`config.mk`:
```
export PLATFORM = ihp-sg13g2
export DESIGN_NAME = usb_tx_serializer
export DESIGN_NICKNAME = d
export VERILOG_FILES = /design/src/rtl/usb_tx_serializer.sv
export SDC_FILE = /design/constraint.sdc
export NUM_CORES = 1
export LEC_CHECK = 0
export BUFFER_PORTS_ARGS = -buffer_cell sg13g2_buf_1
export CORE_ASPECT_RATIO = 1.4
export CORE_MARGIN = 25
export CORE_UTILIZATION = 46
export CTS_BUF_LIST = sg13g2_buf_4 sg13g2_buf_8 sg13g2_buf_16
export DETAILED_ROUTE_END_ITERATION = 10
export PLACE_DENSITY = 0.68
export RECOVER_POWER = 50
export SETUP_SLACK_MARGIN = 0.05
export SYNTH_ARGS = -nofsm -noshare
export SYNTH_HDL_FRONTEND = slang
export SYNTH_SLANG_ARGS = --single-unit
```
`constraint.sdc`:
```
create_clock -name clk -period 3.8 [get_ports clk]
set_input_delay 0.76 -clock clk [delete_from_list [all_inputs] [get_ports clk]]
set_output_delay 0.76 -clock clk [all_outputs]
set_load 0.05 [all_outputs]
```
`src/rtl/usb_tx_serializer.sv`:
```
// usb_tx_serializer: parallel-to-serial USB transmitter with bit
// stuffing, NRZI encoding and EOP generation driving D+/D- directly.
// Ports: clk, n_rst (async, active low); tx_data/tx_valid/tx_last and
// tx_ready form the word handshake; d_plus/d_minus are the bus lines;
// busy is high while a packet is in flight; underrun pulses for one
// cycle when a non-final word runs dry and the packet is aborted.
// Optional: define USB_TX_SYNC_GEN_EN to prefix each packet with SYNC.
module usb_tx_serializer #(
    parameter int DATA_WIDTH = 8,
    parameter int BIT_PERIOD = 8,
    parameter int STUFF_LEN  = 6
) (
    input  logic                  clk,
    input  logic                  n_rst,
    input  logic [DATA_WIDTH-1:0] tx_data,
    input  logic                  tx_valid,
    input  logic                  tx_last,
    output logic                  tx_ready,
    output logic                  d_plus,
    output logic                  d_minus,
    output logic                  busy,
    output logic                  underrun
);

    localparam int TW = $clog2(BIT_PERIOD);
    localparam int CW = $clog2(DATA_WIDTH);
    localparam int OW = $clog2(STUFF_LEN + 1);
`ifdef USB_TX_SYNC_GEN_EN
    localparam logic [DATA_WIDTH-1:0] SYNC =
        {1'b1, {(DATA_WIDTH-1){1'b0}}};
`endif

    typedef enum logic [2:0] {
        S_IDLE,
        S_SHIFT,
        S_STUFF,
        S_SE0,
        S_EOPJ
    } state_t;

    state_t                r_state, w_state;
    logic [TW-1:0]         r_tmr, w_tmr;
    logic [DATA_WIDTH-1:0] r_sr, w_sr;
    logic [DATA_WIDTH-1:0] r_ndata, w_ndata;
    logic [CW-1:0]         r_bits, w_bits;
    logic [OW-1:0]         r_ones, w_ones;
    logic                  r_last, w_last;
    logic                  r_nvalid, w_nvalid;
    logic                  r_nlast, w_nlast;
    logic                  r_line, w_line;
    logic                  r_se0, w_se0;
    logic                  r_half, w_half;
    logic                  r_urun, w_urun;

    logic                  w_bnd;
    logic                  w_acc;
    logic                  w_stuff;
    logic                  w_eow;
    logic                  w_load;
    logic [DATA_WIDTH-1:0] w_ld_data;
    logic                  w_ld_last;
    logic                  w_emit;
    logic                  w_bit;

    assign w_bnd   = (r_tmr == TW'(BIT_PERIOD - 1));
    assign w_acc   = tx_valid & tx_ready;
    assign w_stuff = (r_ones == OW'(STUFF_LEN));
    // r_bits counts data bits still to send after the one on the line
    assign w_eow   = (r_bits == '0);

    // State register (and the datapath that moves with it)
    always_ff @(posedge clk or negedge n_rst) begin
        if (!n_rst) begin
            r_state  <= S_IDLE;
            r_tmr    <= '0;
            r_sr     <= '0;
            r_ndata  <= '0;
            r_bits   <= '0;
            r_ones   <= '0;
            r_last   <= 1'b0;
            r_nvalid <= 1'b0;
            r_nlast  <= 1'b0;
            r_line   <= 1'b1;
            r_se0    <= 1'b0;
            r_half   <= 1'b0;
            r_urun   <= 1'b0;
        end else begin
            r_state  <= w_state;
            r_tmr    <= w_tmr;
            r_sr     <= w_sr;
            r_ndata  <= w_ndata;
            r_bits   <= w_bits;
            r_ones   <= w_ones;
            r_last   <= w_last;
            r_nvalid <= w_nvalid;
            r_nlast  <= w_nlast;
            r_line   <= w_line;
            r_se0    <= w_se0;
            r_half   <= w_half;
            r_urun   <= w_urun;
        end
    end

    // Next-state logic
    always_comb begin
        w_state   = r_state;
        w_tmr     = w_bnd ? '0 : r_tmr + TW'(1);
        w_sr      = r_sr;
        w_ndata   = r_ndata;
        w_bits    = r_bits;
        w_ones    = r_ones;
        w_last    = r_last;
        w_nvalid  = r_nvalid;
        w_nlast   = r_nlast;
        w_line    = r_line;
        w_se0     = r_se0;
        w_half    = r_half;
        w_urun    = 1'b0;
        w_load    = 1'b0;
        w_ld_data = r_ndata;
        w_ld_last = r_nlast;
        w_emit    = 1'b0;
        w_bit     = 1'b0;

        unique case (r_state)
            S_IDLE: begin
                w_tmr  = '0;
                w_line = 1'b1;
                w_se0  = 1'b0;
                if (w_acc) begin
                    w_state = S_SHIFT;
                    w_load  = 1'b1;
`ifdef USB_TX_SYNC_GEN_EN
                    // SYNC goes out first; the word waits in the buffer
                    w_ld_data = SYNC;
                    w_ld_last = 1'b0;
                    w_nvalid  = 1'b1;
                    w_ndata   = tx_data;
                    w_nlast   = tx_last;
`else
                    w_ld_data = tx_data;
                    w_ld_last = tx_last;
`endif
                end
            end
            S_SHIFT, S_STUFF: begin
                if (w_acc) begin
                    w_nvalid = 1'b1;
                    w_ndata  = tx_data;
                    w_nlast  = tx_last;
                end
                if (w_bnd) begin
                    if (w_stuff) begin
                        w_state = S_STUFF;
                        w_line  = ~r_line;
                        w_ones  = '0;
                    end else if (!w_eow) begin
                        w_state = S_SHIFT;
                        w_emit  = 1'b1;
                        w_bit   = r_sr[0];
                        w_sr    = r_sr >> 1;
                        w_bits  = r_bits - CW'(1);
                    end else if (r_nvalid || w_acc) begin
                        // a word accepted on this very edge is used directly
                        w_state   = S_SHIFT;
                        w_load    = 1'b1;
                        w_nvalid  = 1'b0;
                        w_ld_data = r_nvalid ? r_ndata : tx_data;
                        w_ld_last = r_nvalid ? r_nlast : tx_last;
                    end else begin
                        w_state = S_SE0;
                        w_se0   = 1'b1;
                        w_half  = 1'b0;
                        w_urun  = ~r_last;
                    end
                end
            end
            S_SE0: begin
                if (w_bnd) begin
                    if (r_half) begin
                        w_state = S_EOPJ;
                        w_se0   = 1'b0;
                        w_line  = 1'b1;
                    end else begin
                        w_half = 1'b1;
                    end
                end
            end
            S_EOPJ: begin
                if (w_bnd) begin
                    w_state = S_IDLE;
                    w_ones  = '0;
                end
            end
            default: begin
                w_state = S_IDLE;
            end
        endcase

        if (w_load) begin
            w_emit = 1'b1;
            w_bit  = w_ld_data[0];
            w_sr   = w_ld_data >> 1;
            w_bits = CW'(DATA_WIDTH - 1);
            w_last = w_ld_last;
        end

        // NRZI: a 1 holds the line, a 0 toggles it
        if (w_emit) begin
            if (w_bit) begin
                w_ones = r_ones + OW'(1);
            end else begin
                w_line = ~r_line;
                w_ones = '0;
            end
        end
    end

    // Output logic
    always_comb begin
        tx_ready = (r_state == S_IDLE) ||
                   ((r_state == S_SHIFT) && w_eow &&
                    !r_last && !r_nvalid);
        d_plus   = r_line & ~r_se0;
        d_minus  = ~r_line & ~r_se0;
        busy     = (r_state != S_IDLE);
        underrun = r_urun;
    end

endmodule

```
# Yosys cells after proc, flatten, opt, wreduce, memory -nomap -nowiden

Index checks and enable logic that the tools add are counted.

Register bits: 35
Input bits: 12
Word-level logic and storage cells: 148

$add $sub $neg: 3
Equal/unequal tests: 19
Mux-type cells: 86
Bitwise operators: 6
Reduce and logical (&&, ||, !) cells: 21

Operator list:

| operator            | count |
|---|---|
| $mux 8              | 11 |
| $mux 1              | 48 |
| $mux 3              | 16 |
| $ne 2x2->1 const B  | 8 |
| $pmux 8 s2          | 1 |
| $pmux 3 s4          | 1 |
| $eq 3x3->1 const B  | 3 |
| $ne 3x3->1 const B  | 3 |
| $reduce_bool 3->1   | 3 |
| $reduce_and 4->1    | 2 |
| $reduce_and 7->1    | 1 |
| $add 3x1->3 const B | 2 |
| $eq 3x2->1 const B  | 2 |
| $logic_not 3->1     | 2 |
| $mux 2              | 3 |
| $pmux 1 s2          | 3 |
| $pmux 1 s3          | 2 |
| $pmux 3 s2          | 1 |
| $reduce_and 6->1    | 1 |
| $reduce_bool 2->1   | 3 |
| $reduce_and 5->1    | 1 |
| $ne 2x1->1 const B  | 2 |
| $and 1x1->1         | 3 |
| $eq 3x1->1 const B  | 1 |
| 6 further kinds     | 12 |

# Depth between registers and ports, before layout

Gate-level depths: netlist (run 1).

Depth after elaboration: 15
Gate-level depth with buffers: 9

# Least setup slack after synthesis (run 1)

No wires, ideal clock.

Path type: reg2out
Start: reg r_bits[0]
End: out tx_ready
Arrival time: 0.879 ns
Required time: 3.040 ns
Setup slack: 2.161 ns
Stages on the path, launching flop included: 4
Path buffers: 0
Cells stage by stage: dfrbpq_1 -> nor4_2 -> nand2b_1 -> a21oi_1

Word-level cells in the longest chain between the ends: 5

RTL lines:

| what                            | line | text |
|---|---|---|
| start: declaration              | 45   | `logic [CW-1:0] r_bits, w_bits;` |
| start signal: assignment        | 92   | `r_bits <= w_bits;` |
| $logic_not 3->1                 | 69   | `assign w_eow = (r_bits == '0);` |
| $logic_and 1x1->1 (2 in series) | 222  | `((r_state == S_SHIFT) && w_eow &&` |
| $logic_and 1x1->1               | 223  | `!r_last && !r_nvalid);` |
| $logic_or 1x1->1                | 221  | `tx_ready = (r_state == S_IDLE) \|\|` |
| end: declaration                | 18   | `output logic tx_ready,` |

No other way between the ends.

# Worst setup path after layout (run 1)

Same ends and word-level chain as after synthesis.

==> flow_metrics.tcl, run 1 <==
set metrics [dict create \
    tns_ns 0 \
    fin_cells 266 \
    clock-sinks 34 \
    status "finished clean" \
    fmax_mhz 498 \
    min_period_over_period 0.528 \
    drc 0 \
    overflow 0 \
    cpMaxStageDelayCell "nor4_2" \
    first_pass_iters 4 \
    ios 17 \
    die_w_um 125 \
    gp_congestion 0.470 \
    drv_slew 0 \
    dpl.cell_count 251 \
    drv_fanout 0 \
    ys_ff_latch 34 \
    initialDrtViolationCount 158 \
    setup_violations 0 \
    synth-seq-area-share 0.454 \
    syn_nets 241 \
    worst-path-buf-inv 1 \
    mostFrequentLayoutCells "dfrbpq_1 (34), buf_1 (33), o21ai_1 (21)" \
    numPortBuffers 16 \
    viasPerCell 6.77 \
    routed_wl_mm 6.80 \
    cap_violations 0 \
    grt_pass1_vias 1788 \
    postCtsSetupRepairBufs 0 \
    dieHeight_um 156 \
    cp-start-kind "flip-flop" \
    grt_pass1_wl_mm 11.2 \
    worst-r2r-setup-slack_ns 2.02 \
    slew_headroom 0.816 \
    die_area_um2 19500 \
    antenna_left 0 \
    nFillCells 461 \
    power.leakage_nw 244 \
    drive_gt1_frac 0.0489 \
    grt.total_usage 0.0522 \
    syn_to_final_growth_pct 8.11 \
    cts_hold_buf 0 \
    cts_made_buffers 9 \
    rsz0062_at_grt "no" \
    hpwl_mm 5.15 \
    path_clk_slew_ns 0.04 \
    fin_nets 274 \
    antenna_found_initial 0 \
    yosysWarnings 1 \
    syn_area_um2 3670 \
    cts.repair.resized 0 \
    grt_max_degree 9 \
    powerDensity_nw_per_um2 347 \
    hold_viol_final 0 \
    critPathKind "flip-flop to output pin" \
    num_vias 1801 \
    cpPeakStageDelay_ns 0.28 \
    end_kind "output pin" \
    worstPathCellList "nor4_2 > nand2b_1 > a21oi_1 > buf_1" \
    avgSynthCellArea_um2 16.0 \
    ir_drop_mv 3.33 \
    cp.arrival_ns 1.25 \
    tapCellCount 0 \
    htree_levels 3 \
    diodes 0 \
    hold_path.class "flip-flop to flip-flop" \
    clock_skew_ns 0.00767 \
    cts_root_buffer "buf_4" \
    avgRoutedWirePerCell_um 25.6 \
    critical_path.top_delay_family "simple AND/OR/NAND/NOR gates" \
    synth_cell_types 29 \
    cts_buffer_depth 2 \
    cts_tree "built" \
    netlist_instances 229 \
    rows 27 \
    start_util 0.480 \
    cp.required_ns 3.04 \
    clk_latency_ns 0.23 \
    ys.flop_type "dfrbpq_1" \
    post-route-min-period_ns 2.01 \
    crit_fanout 7 \
    final_common_cell "dfrbpq_1" \
    worstMarginPinSlew_ns 0.461 \
    core_region_area_um2 7640 \
]
[report_power, final]
group          switching, W  total [W]  internal [W]
sequential        0.0000826   0.000771      0.000688
combinational      0.000240   0.000423      0.000183
clock             0.0000919   0.000184     0.0000914
[kinds of logic (layout without fill, tap and decap cells)]
logic type      count (synthesis)  after routing  share of synthesized area
mux                            20             20                     0.0990
xor+xnor                        4              4                     0.0158
flops                          34             34                      0.454
compound gates                 50             50                      0.138
buf+inv                        21             58                     0.0435
simple gates                  100            100                      0.249
[worst paths after layout]
kind | from | endpoint | cells past startpoint
setup / recovery | r_bits[0] | tx_ready | 4
hold / removal | r_se0 | r_se0 | 2
setup reg to reg | r_state[0] | r_sr[2] | 8
hold reg to reg | r_se0 | r_se0 | 2
max in group asynchronous | n_rst | r_bits[2] | 3
min in group asynchronous | n_rst | r_sr[2] | 1
[metal layers]
layer	up-vias	GRT usage	wire, um
Metal3	69	0.0720	2850
Metal5	-	0	0
Metal4	0	0.00168	432
Metal1	921	-	-
Metal2	811	0.144	3510
[cell type report]
cell class | instances | area, um2 | share of cell area
multi-input combinational | 174 | 1840 | 0.465
clock inverter | 6 | 32.7 | 0.00824
clock buffer | 9 | 131 | 0.0330
inverter | 10 | 54.4 | 0.0137
sequential | 34 | 1670 | 0.420
timing repair buffer | 33 | 240 | 0.0604
[registers in the layout, indices dropped and copies added, names as in the netlist, 3 cells and up]
register	cells
r_bits	3
r_sr	7
r_state	3
r_tmr	3
r_ones	3
r_ndata	8
[synthesized netlist by cell type, types with 4 or more instances]
cell type	instances	share of area
a21oi_1	13	0.032
a221oi_1	6	0.024
a22oi_1	8	0.024
and2_1	4	0.0099
and3_1	4	0.014
buf_1	5	0.0099
buf_2	5	0.012
dfrbpq_1	34	0.45
inv_1	10	0.015
mux2_1	20	0.099
nand2_1	20	0.040
nand2b_1	7	0.017
nand3_1	10	0.025
nor2_1	19	0.038
nor2b_1	6	0.015
nor3_1	12	0.030
o21ai_1	21	0.052
[per-stage QoR]
stage | power, W | cell area, um2 | util | hold slack [ns] | setup slack (ns)
after global routing | 0.00147 | 3960 | 0.519 | 0.323 | 1.71
after CTS | 0.00138 | 3960 | 0.519 | 0.309 | 1.79
after global placement | 0.00119 | 3800 | 0.497 | 0.292 | 1.69
after detailed placement | 0.00120 | 3800 | 0.497 | 0.296 | 1.68
final | 0.00138 | 3960 | 0.519 | 0.305 | 1.79
after floorplan | 0.00109 | 3670 | - | 0.273 | 2.16
[tightest hold or removal path, stage by stage, from the launching register on]
cell	delay, ns
dfrbpq_1	0.19
a21oi_1	0.05
a21oi_1	0.03
No activity file was read; power rests on OpenSTA's default activity.
==> run 2, diff against run 1 <==
==> constraint.sdc (replaced) <==
create_clock -name clk -period 1.85 [get_ports clk]
set_input_delay 0.37 -clock clk [delete_from_list [all_inputs] [get_ports clk]]
set_output_delay 0.37 -clock clk [all_outputs]
set_load 0.05 [all_outputs]
==> flow_metrics.tcl, run 2 (synthesized netlist as in run 1, its figures left out) <==
set metrics [dict create \
    cp-endpoint "tx_ready" \
    gr-usage-metal2 0.146 \
    postCtsSetupRepairBufs 0 \
    hold_viol_final 0 \
    clock-sinks 34 \
    num_vias 1835 \
    status "finished clean" \
    antenna_left 0 \
    cts.repair.resized 0 \
    worstSetupStartpoint "r_bits[0]" \
    top_register "r_ndata" \
    cts_buffer_depth 2 \
    powerDensity_nw_per_um2 705 \
    numPortBuffers 16 \
    cp-start-kind "flip-flop" \
    setup_violations 0 \
    viasPerCell 6.70 \
    ios 17 \
    core_region_area_um2 7640 \
    hold_path.class "flip-flop to flip-flop" \
    grt.total_usage 0.0518 \
    crit_fanout 7 \
    seq_area_um2 1670 \
    hpwl_mm 5.41 \
    start_util 0.480 \
    overflow 0 \
    grt_max_degree 9 \
    gr-max-usage-layer "Metal2" \
    routed_wl_mm 6.90 \
    cp.arrival_ns 1.22 \
    drive_gt1_frac 0.0474 \
    nFillCells 456 \
    clk_latency_ns 0.22 \
    dp_worst_setup_slack_ns 0.291 \
    mostFrequentLayoutCells "buf_1 (41), dfrbpq_1 (34), o21ai_1 (21)" \
    diodes 0 \
    grt_util_metal3 0.0702 \
    whs_ns 0.306 \
    grt_pass1_vias 1769 \
    tns_ns 0 \
    largest_reg_flops 8 \
    cts_hold_buf 0 \
    rsz0062_at_grt "no" \
    slew_headroom 0.846 \
    reg2reg_from "r_ones[2]" \
    syn_to_final_growth_pct 9.70 \
    dieHeight_um 156 \
    cts_made_buffers 9 \
    r2r_end "r_ones[0]" \
    htree_levels 3 \
    end_kind "output pin" \
    min_period_over_period 0.858 \
    avgRoutedWirePerCell_um 25.2 \
    drv_slew 0 \
    r2r_cells 7 \
    first_pass_iters 4 \
    fin_nets 282 \
    worst-r2r-setup-slack_ns 0.32 \
    top_regs "r_ndata x8, r_sr x7" \
    cts_root_buffer "buf_4" \
    use_metal4 0.000719 \
    antenna_found_initial 0 \
    cap_violations 0 \
    die_area_um2 19500 \
    tapCellCount 0 \
    rows 27 \
    layout_setup_ws_ns 0.262 \
    drv_fanout 0 \
    ir_drop_mv 6.20 \
    cts_tree "built" \
    final_common_cell "buf_1" \
    clock_skew_ns 0.00269 \
    power.leakage_nw 239 \
    fmax_mhz 630 \
    drc 0 \
    cp.required_ns 1.48 \
    die_w_um 125 \
    critPathKind "flip-flop to output pin" \
    gp_congestion 0.471 \
    grt_pass1_wl_mm 11.1 \
    multi_input_area_um2 1840 \
    post-route-min-period_ns 1.59 \
    path_clk_slew_ns 0.04 \
    worstMarginPinSlew_ns 0.387 \
    initialDrtViolationCount 223 \
]
## run 2: cell count changes in the layout (fill, tap and decap cells not counted), sizes merged
cell / change
buf: +8
## run 2: critical path, cell delays in order, from the launching register on
cell and delay, ns:
dfrbpq_1 0.23, nor4_2 0.26, nand2b_1 0.12, a21oi_1 0.14
buf_1 0.24
## run 2: worst min path at each step
| stage | startpoint | endpoint | slack [ns] | cells after the start |
|---|---|---|---|---|
| finish | r_se0 | r_se0 | 0.31 | 2 |
| floorplan | r_se0 | r_se0 | 0.27 | 2 |
| global placement | r_se0 | r_se0 | 0.29 | 2 |
| detailed placement | r_se0 | r_se0 | 0.30 | 2 |
| global route | tx_data[7] | r_ndata[7] | 0.33 | 2 |
| CTS | r_se0 | r_se0 | 0.31 | 2 |
## run 2: routing by layer
metal / up-vias / part of all wire / wire (um)
Metal1: 934 / - / -
Metal2: 846 / 0.58 / 4000
Metal3: 55 / 0.39 / 2690
Metal4: 0 / 0.031 / 212
Metal5: - / 0 / 0
## run 2: cell type report
cell class,instances,area share
multi-input combinational,174,0.458
sequential,34,0.414
timing repair buffer,41,0.0740
clock buffer,9,0.0325
inverter,10,0.0135
clock inverter,6,0.00812
## run 2: metrics by stage
stage	power, W	util	std cells	instance area [um2]
6_report	0.00284	0.526	274	4020
5_1_grt	0.00300	0.526	274	4020
4_1_cts	0.00284	0.527	274	4030
3_5_place_dp	0.00247	0.505	259	3860
3_3_place_gp	0.00245	0.505	259	3860
2_1_floorplan	0.00225	-	229	3670
## run 2: power by group
group,switching (W),internal (W)
combinational,0.000496,0.000385
clock,0.000181,0.000188
sequential,0.000173,0.00141
==> run 3, diff against run 2 <==
==> constraint.sdc (replaced) <==
create_clock -name clk -period 1.85 [get_ports clk]
set_input_delay 0.2775 -clock clk [delete_from_list [all_inputs] [get_ports clk]]
set_output_delay 0.2775 -clock clk [all_outputs]
set_load 0.05 [all_outputs]
==> flow_metrics.tcl, run 3 (synthesized netlist as in run 1, its figures left out) <==
set metrics [dict create \
    drive_gt1_frac 0.0476 \
    grt.total_usage 0.0510 \
    worst-r2r-setup-slack_ns 0.27 \
    post-route-min-period_ns 1.58 \
    ios 17 \
    first_pass_iters 4 \
    clk_latency_ns 0.22 \
    worstPathCellList "nor4_2 > nand4_1 > o21ai_1 > nand3_1 > a221oi_1 > a22oi_1" \
    drv_slew 0 \
    whs_ns 0.256 \
    cts_buffer_depth 2 \
    cpPeakStageDelay_ns 0.27 \
    dp_worst_setup_slack_ns 0.289 \
    start_util 0.480 \
    crit_fanout 7 \
    hold_path.class "primary input to flip-flop" \
    placed_area_um2 3850 \
    cp-start-kind "flip-flop" \
    fmax_mhz 635 \
    dieHeight_um 156 \
    clock_skew_ns 0.00490 \
    path_clk_slew_ns 0.04 \
    end_kind "flip-flop" \
    drc 0 \
    top_regs "r_ndata x8, r_sr x7" \
    tapCellCount 0 \
    rsz0062_at_grt "no" \
    die_area_um2 19500 \
    top_register "r_ndata" \
    grt_pass1_vias 1817 \
    fin_nets 281 \
    syn_to_final_growth_pct 9.50 \
    wl_metal3_mm 2.77 \
    core_region_area_um2 7640 \
    cts.repair.resized 0 \
    slew_headroom 0.864 \
    powerDensity_nw_per_um2 700 \
    routed_wl_mm 6.69 \
    cts_root_buffer "buf_4" \
    cts_tree "built" \
    clock-sinks 34 \
    final_common_cell "buf_1" \
    postCtsSetupRepairBufs 0 \
    cp.arrival_ns 1.67 \
    antenna_left 0 \
    die_w_um 125 \
    layout_setup_ws_ns 0.274 \
    drv_fanout 0 \
    numPortBuffers 16 \
    antenna_found_initial 0 \
    setup_violations 0 \
    tns_ns 0 \
    rows 27 \
    grt_pass1_wl_mm 11.0 \
    worstMarginPinSlew_ns 0.341 \
    worst-path-buf-inv 0 \
    min_period_over_period 0.852 \
    htree_levels 3 \
    grt_max_degree 9 \
    mostFrequentLayoutCells "buf_1 (40), dfrbpq_1 (34), o21ai_1 (21)" \
    cpMaxStageDelayCell "nand4_1" \
    cts_hold_buf 0 \
    hpwl_mm 5.26 \
    overflow 0 \
    cts_made_buffers 9 \
    viasPerCell 6.65 \
    gp_congestion 0.470 \
    num_vias 1815 \
    wl_metal2_mm 3.64 \
    hold_viol_final 0 \
    cap_violations 0 \
    diodes 0 \
    power.leakage_nw 242 \
    ir_drop_mv 4.08 \
    critical_path.top_delay_family "simple AND/OR/NAND/NOR gates" \
    status "finished clean" \
    wl_metal4_um 265 \
    cp.required_ns 1.95 \
    critPathKind "flip-flop to flip-flop" \
    avgRoutedWirePerCell_um 24.5 \
    stdcell_area_um2 4020 \
    largest_reg_flops 8 \
    finalPower_w 0.00281 \
    initialDrtViolationCount 155 \
]
[run 3: cell types whose count changed in the layout (fill, tap and decap cells not counted), sizes merged]
cell	change
buf	-1
[run 3: cell type report]
type | count | area (um2)
clock buffer | 9 | 131
clock inverter | 6 | 32.7
fill | 449 | 3630
inverter | 10 | 54.4
multi-input combinational | 174 | 1840
sequential | 34 | 1670
timing repair buffer | 40 | 290
[run 3: path summary, 6_finish.rpt]
path,cells past startpoint,to,startpoint
worst max register to register,6,r_line,r_bits[0]
worst min register to register,2,r_se0,r_se0
max in group asynchronous,3,r_state[2],n_rst
worst max-delay path,6,r_line,r_bits[0]
min in group asynchronous,1,r_ndata[4],n_rst
worst min-delay path,2,r_ndata[5],tx_data[5]
[run 3: per-stage QoR]
step | std cells | utilization
5_1_grt | 273 | 0.525
2_1_floorplan | 229 | -
4_1_cts | 273 | 0.526
3_5_place_dp | 258 | 0.504
3_3_place_gp | 258 | 0.504
6_report | 273 | 0.525
[run 3: layer usage]
layer	part of all wire	up-vias	global-route usage
Metal1	-	934	-
Metal2	0.55	835	0.137
Metal3	0.41	44	0.0737
Metal4	0.040	2	0.00144
Metal5	0.00030	-	0
[run 3: where the power goes]
part           switching [W]  internal (W)  total, W
combinational       0.000474      0.000379  0.000853
clock               0.000174      0.000188  0.000362
sequential          0.000182       0.00141   0.00160
[run 3: worst register-to-register path: cells and delay by family, from the launching register on]
| family | cells | stage delay, ns |
|---|---|---|
| flip-flops | 1 | 0.24 |
| AO/OA/AOI/OAI | 3 | 0.43 |
| AND/OR/NAND/NOR | 3 | 0.79 |
